**src/rtl/change_dispenser.sv**
```systemverilog
// Greedy three-tube coin payout with per-coin req/ack handshake and
// no-ack timeout; reports done, sticky fault and unpaid residue.
module change_dispenser #(
   parameter int W       = 8,
   parameter int D2      = 25,
   parameter int D1      = 10,
   parameter int D0      = 1,
   parameter int TIMEOUT = 16
) (
   input  logic         CLK,
   input  logic         reset,
   input  logic         start,
   input  logic [W-1:0] amount,
   input  logic [2:0]   empty,
   input  logic         coin_ack,
   output logic         coin_req,
   output logic [2:0]   coin_sel,
   output logic         busy,
   output logic         done,
   output logic         fault,
   output logic [W-1:0] remaining
);

   localparam int TW = $clog2(TIMEOUT + 1);
   localparam logic [W-1:0] V2 = W'(D2);
   localparam logic [W-1:0] V1 = W'(D1);
   localparam logic [W-1:0] V0 = W'(D0);
   localparam logic [TW-1:0] TLAST = TW'(TIMEOUT - 1);

   typedef enum logic [2:0] {
      IDLE, SELECT, REQ, DONE, FAULT
   } state_t;

   state_t        state_q;
   logic [TW-1:0] timer_q;
   logic [W-1:0]  rem_q;
   logic          req_q;
   logic [2:0]    sel_q;
   logic          busy_q;
   logic          done_q;
   logic          fault_q;

   logic [2:0]    pick_d;
   logic [W-1:0]  coin_val;

   // Largest non-empty tube whose coin still fits in the residue.
   always_comb begin
      pick_d = 3'b000;
      if (!empty[2] && rem_q >= V2)      pick_d = 3'b100;
      else if (!empty[1] && rem_q >= V1) pick_d = 3'b010;
      else if (!empty[0] && rem_q >= V0) pick_d = 3'b001;
   end

   always_comb begin
      coin_val = '0;
      unique case (1'b1)
         sel_q[2]: coin_val = V2;
         sel_q[1]: coin_val = V1;
         sel_q[0]: coin_val = V0;
         default:  coin_val = '0;
      endcase
   end

   always_ff @(posedge CLK or negedge reset) begin
      if (!reset) begin
         state_q <= IDLE;
         timer_q <= '0;
         rem_q   <= '0;
         req_q   <= 1'b0;
         sel_q   <= 3'b000;
         busy_q  <= 1'b0;
         done_q  <= 1'b0;
         fault_q <= 1'b0;
      end else begin
         done_q <= 1'b0;
         unique case (state_q)
            IDLE, FAULT: begin
               if (start) begin
                  rem_q   <= amount;
                  fault_q <= 1'b0;
                  if (amount == '0) begin
                     state_q <= DONE;
                     done_q  <= 1'b1;
                  end else begin
                     state_q <= SELECT;
                     busy_q  <= 1'b1;
                  end
               end
            end
            SELECT: begin
               if (pick_d != 3'b000) begin
                  sel_q   <= pick_d;
                  req_q   <= 1'b1;
                  timer_q <= '0;
                  state_q <= REQ;
               end else if (rem_q == '0) begin
                  busy_q  <= 1'b0;
                  done_q  <= 1'b1;
                  state_q <= DONE;
               end else begin
                  busy_q  <= 1'b0;
                  fault_q <= 1'b1;
                  state_q <= FAULT;
               end
            end
            REQ: begin
               // A late ack on the timeout cycle still counts as paid.
               if (coin_ack) begin
                  rem_q   <= rem_q - coin_val;
                  req_q   <= 1'b0;
                  sel_q   <= 3'b000;
                  state_q <= SELECT;
               end else if (timer_q == TLAST) begin
                  req_q   <= 1'b0;
                  sel_q   <= 3'b000;
                  busy_q  <= 1'b0;
                  fault_q <= 1'b1;
                  state_q <= FAULT;
               end else begin
                  timer_q <= timer_q + TW'(1);
               end
            end
            DONE: begin
               state_q <= IDLE;
            end
            default: begin
               state_q <= IDLE;
            end
         endcase
      end
   end

   assign coin_req  = req_q;
   assign coin_sel  = sel_q;
   assign busy      = busy_q;
   assign done      = done_q;
   assign fault     = fault_q;
   assign remaining = rem_q;

endmodule

```
**config.mk**
```make
export PLATFORM = ihp-sg13g2
export DESIGN_NAME = change_dispenser
export DESIGN_NICKNAME = d
export VERILOG_FILES = /design/src/rtl/change_dispenser.sv
export SDC_FILE = /design/constraint.sdc
export NUM_CORES = 1
export LEC_CHECK = 0
export BUFFER_PORTS_ARGS = -buffer_cell sg13g2_buf_2
export CORE_MARGIN = 22
export CORE_UTILIZATION = 50
export CTS_CLUSTER_DIAMETER = 120
export DETAILED_ROUTE_END_ITERATION = 7
export GPL_ROUTABILITY_DRIVEN = 0
export PLACE_DENSITY = 0.68
export SLEW_MARGIN = 15
export SYNTH_ARGS = -nofsm -noshare
export SYNTH_HDL_FRONTEND = slang
export SYNTH_SLANG_ARGS = --single-unit
```
**constraint.sdc**
```tcl
create_clock -name CLK -period 1.6 [get_ports CLK]
set_clock_uncertainty 0.15 [all_clocks]
set_input_delay 0.24 -clock CLK [delete_from_list [all_inputs] [get_ports CLK]]
set_output_delay 0.24 -clock CLK [all_outputs]
set_load 0.02 [all_outputs]
```
==> results.cfg, run 1 <==
[sta]
hold-worst-slack_ns = 0.0748
timing.final.hold_violations = 0
grt_setup_unrepaired = no
final_critical_delay_including_setup_and_external_delays_ns = 1.43
final_clock_period_utilization_by_the_worst_path_pct = 89.1
fin_tns_setup_ns = 0
max_clock_freq_mhz = 701
worst_slew_margin_rel_pct = 87.8
timing_max_transition_violations_final = 0
worstMarginPinSlew_ns = 0.305
setup-violations-final = 0
pins_over_their_fanout_limit = 0

[critical_path]
timing.critical_path.slowest_stage_cell = sg13g2_dfrbpq_1
worst_setup_start_kind = flip-flop
r2r.worst_path.cells = 5
critPathBufInv = 0
critical_path.cell_chain = nor2_1 -> a21oi_2 -> o21ai_1 -> nand4_1 -> a21oi_1
kind_of_cell_adding_the_most_delay_to_the_critical_path = compound AO/OA/AOI/OAI gates
arrival_worst_endpoint_ns = 1.34
worstPathRequired_ns = 1.52
critical_path_s_largest_stage_delay_ns = 0.25
worst-path-max-fanout = 8
worst-setup-path-type = flip-flop to flip-flop
path_depth = 5
critical_path_end_type = flip-flop

[routing]
routed_via_density = 6.40
route.antenna.remaining_nets = 0
vias = 1684
wl_metal2_mm = 3.71
first_pass_iters = 4
remaining_drc_errors = 0
total_wire_length_mm = 6.62
detailedRoute.firstIterationViolations = 80
wl_per_cell_um = 25.2
detailroute.wirelength.metal4_um = 193
metal3_length_mm = 2.71

[floorplan]
tapcell.inserted = 0
dieWidth_um = 122
design.die.area_um2 = 14900
std_cell_rows = 20
effective_utilization_at_floorplan_pct = 52.0
io-pin-count = 30
coreArea_um2 = 5880
die_y_extent_um = 122

[pwr]
p_per_area_nw_per_um2 = 814
power.clock.fraction_pct = 8.9
sequentialPowerShare_pct = 46.1
ir_drop_mv = 6.38
report.power.total_mw = 2.79
p_sw_mw = 1.08
internal_power_mw = 1.70
logic_pwr_share_pct = 45.0
power_leakage_nw = 165
netSwitchingFraction_pct = 38.9

[grt]
maximum_number_of_pins_on_one_net_before_global_route_repair = 9
antenna_found_initial = 0
grt.overflow.total = 0
gr-usage-all-layers_pct = 6.30
grt_pass1_vias = 1655
grt_first_pass_wirelength_mm = 10.2

[logic_synthesis]
synthesized_instance_count = 216
yosysWarnings = 1
postSynthNetCount = 231
synth-seq-cells = 23
synth.yosys.seq_area_share_pct = 36.9
commonest_register_cell_after_synthesis = sg13g2_dfrbpq_1
syn-mean-instance-area_um2 = 14.2
number_of_unique_standard_cell_types_used_by_synthesis = 34
synth_area_um2 = 3060

[clocking]
cts_tree = built
cts.reportedPaths.clkPinSlew_ns = 0.04
cts_num_sinks = 23
worst_skew_pair.late_latency_ns = 0.20
tritoncts.num_buffers = 5
cts_root_buf = sg13g2_buf_4
clockBufferDepth = 2
post_cts.repair.setup_buffers = 0
number_of_hold_buffers_added_after_cts = 0
cts-resized-gates = 0
clock_tree.htree_level_count = 2

[layout]
drive_above_1_share_pct = 19.4
synthToLayoutAreaGrowth_pct = 12.1
final_nets = 279
antenna_cells_inserted = 0

[flow_run]
max-cap-violations = 0

[run_status]
status = complete, no violations

[worst_hold_path]
holdPathStages = 3
timing.hold.worst.class = input port to flip-flop

[placed_design]
buffer_ports.inserted = 29
dpl.hpwl_mm = 5.37
## layout make-up
| cell class | count | area (µm²) |
|---|---|---|
| Sequential cell | 23 | 1130 |
| Inverter | 17 | 94.3 |
| Fill cell | 347 | 2450 |
| Timing Repair Buffer | 47 | 399 |
| Clock buffer | 5 | 72.6 |
| Clock inverter | 1 | 5.44 |
| Multi-Input combinational cell | 170 | 1730 |
## stage by stage
stage	cells	util (%)	cell area, µm²	setup WS [ns]
3_5_place_dp	257	57.0	3350	0.194
2_1_floorplan	216	-	3060	0.283
4_1_cts	263	58.3	3430	0.168
3_3_place_gp	257	57.0	3350	0.199
5_1_grt	263	58.3	3430	0.0495
6_report	263	58.3	3430	0.174
## power by group through the flow
stage | Sequential [mW] | Clock (mW) | Combinational (mW)
detailed placement | 1.30 | 0 | 1.25
finish | 1.29 | 0.248 | 1.25
floorplan | 1.35 | 0 | 0.828
CTS | 1.29 | 0.252 | 1.26
global route | 1.31 | 0.275 | 1.39
global placement | 1.29 | 0 | 1.25
## worst register-to-register path: stages, from the launching register on
cell and delay [ns]:
sg13g2_dfrbpq_1 0.25, sg13g2_nor2_1 0.18, sg13g2_a21oi_2 0.14, sg13g2_o21ai_1 0.23, sg13g2_nand4_1 0.23, sg13g2_a21oi_1 0.11
## placed cells by master (no fill, tap or decap), types with 3 or more instances in the layout
cell type         n
sg13g2_a21o_1    11
sg13g2_a21oi_1   23
sg13g2_a21oi_2    3
sg13g2_a221oi_1   3
sg13g2_a22oi_1    4
sg13g2_and2_1     4
sg13g2_and3_1     3
sg13g2_buf_1     15
sg13g2_buf_2     32
sg13g2_buf_4      5
sg13g2_dfrbpq_1  23
sg13g2_inv_1     17
sg13g2_mux2_1     4
sg13g2_nand2_1   14
sg13g2_nand2b_1   8
sg13g2_nand3_1    8
sg13g2_nand3b_1   3
sg13g2_nand4_1    9
sg13g2_nor2_1    15
sg13g2_nor2b_1    5
sg13g2_nor3_1     9
sg13g2_nor4_1     7
sg13g2_nor4_2     3
sg13g2_o21ai_1   22
sg13g2_or2_1      3
## cell usage after synthesis, types with 2 or more instances
library cell	instances	area [µm²]
sg13g2_dfrbpq_1	23	1130
sg13g2_nand2_1	14	102
sg13g2_nor3_1	9	81.6
sg13g2_nand3b_1	3	38.1
sg13g2_mux2_1	4	72.6
sg13g2_a22oi_1	4	43.4
sg13g2_nand4_1	9	98.0
sg13g2_nor2b_1	5	45.4
sg13g2_o21ai_1	22	200
sg13g2_or2_1	3	27.2
sg13g2_or2_2	2	21.8
sg13g2_nor2_1	15	109
sg13g2_nor4_2	3	65.3
sg13g2_nand3_1	8	72.6
sg13g2_nor4_1	7	76.2
sg13g2_nand2b_1	8	72.6
sg13g2_and2_1	4	36.3
sg13g2_and3_1	3	38.1
sg13g2_a21oi_2	3	43.5
sg13g2_a221oi_1	3	43.5
sg13g2_buf_1	2	14.5
sg13g2_a21o_1	11	140
sg13g2_a21oi_1	23	209
sg13g2_nor3_2	2	32.7
sg13g2_nand2_2	2	21.8
sg13g2_inv_1	16	87.1
## registers in the layout, summed over array words and instances (netlist names)
register   cells
remaining      8
timer_q        5
coin_sel       3
state_q        3
busy           1
coin_req       1
done           1
fault          1
## cells by family after synthesis
kind of cell / Yosys count / share of synthesized area (%)
AND/OR/NAND/NOR: 99 / 31.5
AO/OA/AOI/OAI: 66 / 22.2
flip-flops: 23 / 36.9
buffers and inverters: 23 / 6.59
multiplexers: 4 / 2.37
XOR/XNOR: 1 / 0.475
## metal layers
metal   global-route usage [%]  part of all wire [%]  vias to the layer above
Metal1                       -                     -                      895
Metal2                    16.7                    56                      754
Metal3                    9.28                    41                       35
Metal4                   0.197                   2.9                        0
Metal5                       0                     0                        -
## final timing paths
kind	startpoint	to	slack, ns
min in group asynchronous	reset	timer_q[2]$_DFFE_PN0P_	0.09
hold / removal	amount[7]	remaining[7]$_DFFE_PN0P_	0.07
hold reg to reg	timer_q[4]$_DFFE_PN0P_	timer_q[4]$_DFFE_PN0P_	0.12
setup / recovery	remaining[5]$_DFFE_PN0P_	fault$_DFFE_PN0P_	0.17
max in group asynchronous	reset	coin_sel[1]$_DFFE_PN0P_	0.90
setup reg to reg	remaining[5]$_DFFE_PN0P_	fault$_DFFE_PN0P_	0.17
Power figures use the tool's default switching activity.
==> run 2: changes to the inputs <==
--- a/config.mk
+++ b/config.mk
@@ -11,6 +11,7 @@
 export CTS_CLUSTER_DIAMETER = 120
 export DETAILED_ROUTE_END_ITERATION = 7
 export GPL_ROUTABILITY_DRIVEN = 0
+export MAX_ROUTING_LAYER = Metal4
 export PLACE_DENSITY = 0.68
 export SLEW_MARGIN = 15
 export SYNTH_ARGS = -nofsm -noshare
==> run 2 against run 1 <==
Net effect: sequential power is essentially flat; non-clock buffer count is the same; first-iteration DRC count shrank 10%; critical endpoint is now remaining[2]$_DFFE_PN0P_; count of clock-buffer cells in the layout is the same; largest cell class unchanged; largest power group unchanged.
==> results.cfg, run 2 (same netlist as run 1, synthesis figures left out) <==
[pwr]
netSwitchingFraction_pct = 38.8
ir_drop_mv = 6.39
logic_pwr_share_pct = 45.0
sequentialPowerShare_pct = 46.2
internal_power_mw = 1.70
p_sw_mw = 1.08
power_leakage_nw = 165
p_per_area_nw_per_um2 = 813
power.clock.fraction_pct = 8.8

[clocking]
cts_num_sinks = 23
clockBufferDepth = 2
cts_root_buf = sg13g2_buf_4
tritoncts.num_buffers = 5
cts.reportedPaths.clkPinSlew_ns = 0.04
cts-resized-gates = 0
clock_tree.htree_level_count = 2
worst_skew_pair.late_latency_ns = 0.19
cts_tree = built
number_of_hold_buffers_added_after_cts = 0
post_cts.repair.setup_buffers = 0

[critical_path]
worstPathRequired_ns = 1.53
startpoint = state_q[1]$_DFFE_PN0P_
worst_setup_start_kind = flip-flop
crit-reg2reg-launch = state_q[1]$_DFFE_PN0P_
timing.rr.end = remaining[2]$_DFFE_PN0P_
worst-path-max-fanout = 7
arrival_worst_endpoint_ns = 1.36
worst-setup-path-type = flip-flop to flip-flop
r2r_setup_slack_ns = 0.17
critical_path_end_type = flip-flop
setup.worst_path.end = remaining[2]$_DFFE_PN0P_
r2r.worst_path.cells = 7

[sta]
max_clock_freq_mhz = 701
final.setup.worst_slack_ns = 0.173
timing_max_transition_violations_final = 0
worst_slew_margin_rel_pct = 88.3
grt_setup_unrepaired = no
pins_over_their_fanout_limit = 0
final_critical_delay_including_setup_and_external_delays_ns = 1.43
timing.final.hold_violations = 0
fin_tns_setup_ns = 0
final_clock_period_utilization_by_the_worst_path_pct = 89.2
worstMarginPinSlew_ns = 0.294
setup-violations-final = 0

[grt]
grt_pass1_vias = 1664
grt.overflow.total = 0
grt_first_pass_wirelength_mm = 10.2
gr-usage-all-layers_pct = 8.78
antenna_found_initial = 0
maximum_number_of_pins_on_one_net_before_global_route_repair = 9

[layout]
drive_above_1_share_pct = 19.4
layout_common_cells = sg13g2_buf_2 (32), sg13g2_a21oi_1 (23), sg13g2_dfrbpq_1 (23)
synthToLayoutAreaGrowth_pct = 12.1
final_nets = 279
largest_register_ff_count = 8
postLayoutCoreUtil_pct = 58.3
layout.cells.most_common = sg13g2_buf_2
antenna_cells_inserted = 0

[routing]
detailedRoute.firstIterationViolations = 72
routed_via_density = 6.41
total_wire_length_mm = 6.64
route.antenna.remaining_nets = 0
vias = 1687
wl_per_cell_um = 25.2
remaining_drc_errors = 0
first_pass_iters = 4

[placed_design]
pre_cts_ws_ns = 0.194
buffer_ports.inserted = 29
dpl.hpwl_mm = 5.37

[floorplan]
effective_utilization_at_floorplan_pct = 52.0
coreArea_um2 = 5880
die_y_extent_um = 122
tapcell.inserted = 0
std_cell_rows = 20
design.die.area_um2 = 14900
dieWidth_um = 122
io-pin-count = 30

[flow_run]
max-cap-violations = 0

[run_status]
status = complete, no violations

[worst_hold_path]
timing.hold.worst.class = input port to flip-flop
-- run 2: cell counts in the layout (fill, tap and decap cells not counted) --
No cell type changed its count.
-- run 2: metal layers --
layer / vias up / GRT usage, % / wire length (µm)
Metal5: - / - / 0
Metal4: 0 / 0.197 / 286
Metal3: 52 / 9.28 / 2720
Metal2: 741 / 16.7 / 3630
Metal1: 894 / - / -
-- run 2: metrics by stage --
step / std cells / cell area (µm²) / hold slack [ns] / power (mW)
floorplan: 216 / 3060 / 0.0965 / 2.18
global placement: 257 / 3350 / 0.105 / 2.54
detailed placement: 257 / 3350 / 0.110 / 2.55
CTS: 263 / 3430 / 0.0707 / 2.80
global route: 263 / 3430 / 0.0753 / 2.97
finish: 263 / 3430 / 0.0762 / 2.78
-- run 2: worst max-delay path: stages (launching register included) --
cell	delay (ns)
sg13g2_dfrbpq_1	0.25
sg13g2_inv_2	0.08
sg13g2_nor3_1	0.26
sg13g2_buf_2	0.19
sg13g2_buf_2	0.11
sg13g2_nand4_1	0.11
sg13g2_a21oi_1	0.09
sg13g2_nand2b_1	0.07
-- run 2: worst min path at each step --
stage	cells past startpoint	startpoint	endpoint
after CTS	3	amount[7]	remaining[7]$_DFFE_PN0P_
after floorplan	2	timer_q[4]$_DFFE_PN0P_	timer_q[4]$_DFFE_PN0P_
after global placement	2	timer_q[4]$_DFFE_PN0P_	timer_q[4]$_DFFE_PN0P_
after detailed placement	2	timer_q[4]$_DFFE_PN0P_	timer_q[4]$_DFFE_PN0P_
final	3	amount[7]	remaining[7]$_DFFE_PN0P_
after global routing	1	reset	timer_q[2]$_DFFE_PN0P_
-- run 2: final cells by class --
type / instances / area, µm²
Multi-Input combinational cell: 170 / 1730
Fill cell: 347 / 2450
Inverter: 17 / 94.3
Clock buffer: 5 / 72.6
Timing Repair Buffer: 47 / 399
Sequential cell: 23 / 1130
Clock inverter: 1 / 5.44
-- run 2: power groups by stage --
stage	clock network, mW	logic, mW	registers, mW
2_1_floorplan	0	0.828	1.35
3_3_place_gp	0	1.25	1.29
3_5_place_dp	0	1.25	1.30
4_1_cts	0.252	1.26	1.29
5_1_grt	0.276	1.38	1.31
6_report	0.246	1.25	1.29
==> run 3: changes to the inputs <==
==> constraint.sdc (replaced) <==
create_clock -name CLK -period 1.6 [get_ports CLK]
set_clock_uncertainty 0.15 [all_clocks]
set_input_delay 0.08 -clock CLK [delete_from_list [all_inputs] [get_ports CLK]]
set_output_delay 0.08 -clock CLK [all_outputs]
set_load 0.02 [all_outputs]
==> run 3 against run 2 <==
Net effect: first-iteration DRC count increased by 93%; routed wire length increased by 4.2%; count of clock-buffer cells in the layout unchanged; power increased by 0.32%; sequential power about the same; combinational power about the same; highest routed layer unchanged; fmax increased by 0.39%; die area unchanged; setup slack improved by 0.0056 ns; final cell count increased by 2.7%; critical path depth decreased by 2; via count increased by 5.0%.
==> results.cfg, run 3 (same netlist as run 1, synthesis figures left out) <==
[clocking]
post_cts.repair.setup_buffers = 0
cts_tree = built
tritoncts.num_buffers = 5
cts_root_buf = sg13g2_buf_4
clockBufferDepth = 2
clock_tree.htree_level_count = 2
number_of_hold_buffers_added_after_cts = 8
worst_skew_pair.late_latency_ns = 0.19
cts_num_sinks = 23
cts.reportedPaths.clkPinSlew_ns = 0.05
cts-resized-gates = 0

[floorplan]
coreArea_um2 = 5880
tapcell.inserted = 0
design.die.area_um2 = 14900
std_cell_rows = 20
io-pin-count = 30
dieWidth_um = 122
effective_utilization_at_floorplan_pct = 52.0
die_y_extent_um = 122

[sta]
pins_over_their_fanout_limit = 0
fin_tns_setup_ns = 0
final_clock_period_utilization_by_the_worst_path_pct = 88.8
final_critical_delay_including_setup_and_external_delays_ns = 1.42
setup-violations-final = 0
hold-worst-slack_ns = 0.0239
worst_slew_margin_rel_pct = 87.4
timing.final.hold_violations = 0
worstMarginPinSlew_ns = 0.317
grt_setup_unrepaired = no
timing_max_transition_violations_final = 0
max_clock_freq_mhz = 704

[critical_path]
crit_top_cell = sg13g2_nor3_2
worst-setup-path-type = flip-flop to flip-flop
critPathBufInv = 0
timing.rr.end = timer_q[0]$_DFFE_PN0P_
critical_path_end_type = flip-flop
crit-reg2reg-launch = remaining[0]$_DFFE_PN0P_
path_depth = 5
critical_path.cell_chain = nor3_2 -> nor3_2 -> o21ai_1 -> and3_2 -> mux2_1
r2r.worst_path.cells = 5
worstPathRequired_ns = 1.53
r2r_setup_slack_ns = 0.18
worst-path-max-fanout = 8
critical_path_s_largest_stage_delay_ns = 0.26
kind_of_cell_adding_the_most_delay_to_the_critical_path = simple AND/OR/NAND/NOR gates
worst_setup_start_kind = flip-flop
timing.critical_path.slowest_stage_cell = sg13g2_dfrbpq_1
arrival_worst_endpoint_ns = 1.35
setup.worst_path.end = timer_q[0]$_DFFE_PN0P_
startpoint = remaining[0]$_DFFE_PN0P_

[grt]
grt.overflow.total = 0
gr-usage-all-layers_pct = 9.07
maximum_number_of_pins_on_one_net_before_global_route_repair = 9
antenna_found_initial = 0
grt_first_pass_wirelength_mm = 10.6
grt_pass1_vias = 1690

[layout]
layout.cell_area.non_filler_um2 = 3550
layout.cells.most_common = sg13g2_buf_2
synthToLayoutAreaGrowth_pct = 16.0
layout_common_cells = sg13g2_buf_2 (30), sg13g2_a21oi_1 (23), sg13g2_dfrbpq_1 (23)
area_of_the_multi_input_gates_um2 = 1730
drive_above_1_share_pct = 18.1
fillerInstances = 350
area.sequential_um2 = 1130
final_nets = 286
antenna_cells_inserted = 0
largest_register_ff_count = 8

[routing]
wl_per_cell_um = 25.6
routed_via_density = 6.56
route.antenna.remaining_nets = 0
vias = 1772
remaining_drc_errors = 0
detailedRoute.firstIterationViolations = 139
first_pass_iters = 4
total_wire_length_mm = 6.91

[flow_run]
max-cap-violations = 0

[run_status]
status = complete, no violations

[pwr]
ir_drop_mv = 9.11
power_leakage_nw = 157
p_per_area_nw_per_um2 = 788

[worst_hold_path]
timing.hold.worst.class = input port to flip-flop

[placed_design]
post_placement_cell_area_um2 = 3340
dpl.hpwl_mm = 5.32
buffer_ports.inserted = 29
## run 3: cell count changes in the layout (fill, tap and decap cells not counted), sizes merged
cell,before,now
buf,52,51
dlygate4sd3,0,8
## run 3: where the power goes
group          switching, mW  internal [mW]  total [mW]
combinational          0.752          0.502        1.25
clock                  0.135          0.117       0.253
sequential             0.198           1.09        1.29
total                   1.09           1.71        2.79
## run 3: how the worst min path moves through the flow
stage	start	endpoint	slack, ns	depth (start not counted)
detailed placement	timer_q[4]$_DFFE_PN0P_	timer_q[4]$_DFFE_PN0P_	0.11	2
floorplan	reset	busy$_DFFE_PN0P_	0.03	0
global route	amount[1]	remaining[1]$_DFFE_PN0P_	0.01	4
global placement	timer_q[4]$_DFFE_PN0P_	timer_q[4]$_DFFE_PN0P_	0.11	2
finish	amount[1]	remaining[1]$_DFFE_PN0P_	0.02	4
CTS	amount[1]	remaining[1]$_DFFE_PN0P_	0.009	4
## run 3: metrics by stage
| step | instances | worst slack (ns) | power (mW) | utilization [%] |
|---|---|---|---|---|
| after floorplan | 216 | 0.283 | 2.18 | - |
| final | 270 | 0.179 | 2.79 | 60.3 |
| after detailed placement | 256 | 0.189 | 2.53 | 56.8 |
| after CTS | 270 | 0.167 | 2.80 | 60.3 |
| after global routing | 270 | 0.0804 | 2.98 | 60.3 |
| after global placement | 256 | 0.207 | 2.54 | 56.8 |
## run 3: final cells by class
type                    instances  share of cell area [%]
clock buffers                   5                    2.05
clock inverters                 1                   0.153
inverters                      17                    2.66
multi-input cells             170                    48.7
flip-flops and latches         23                    31.8
repair buffers                 54                    14.6
## run 3: layer usage
layer	vias up	wire, µm	global-route usage (%)
Metal4	0	350	0
Metal1	913	-	-
Metal2	789	3890	18.5
Metal5	-	0	-
Metal3	70	2670	8.83
## run 3: tightest hold or removal path: stages
cell,delay [ns]
sg13g2_buf_2,0.07
sg13g2_nand2b_1,0.08
sg13g2_o21ai_1,0.04
sg13g2_a22oi_1,0.06
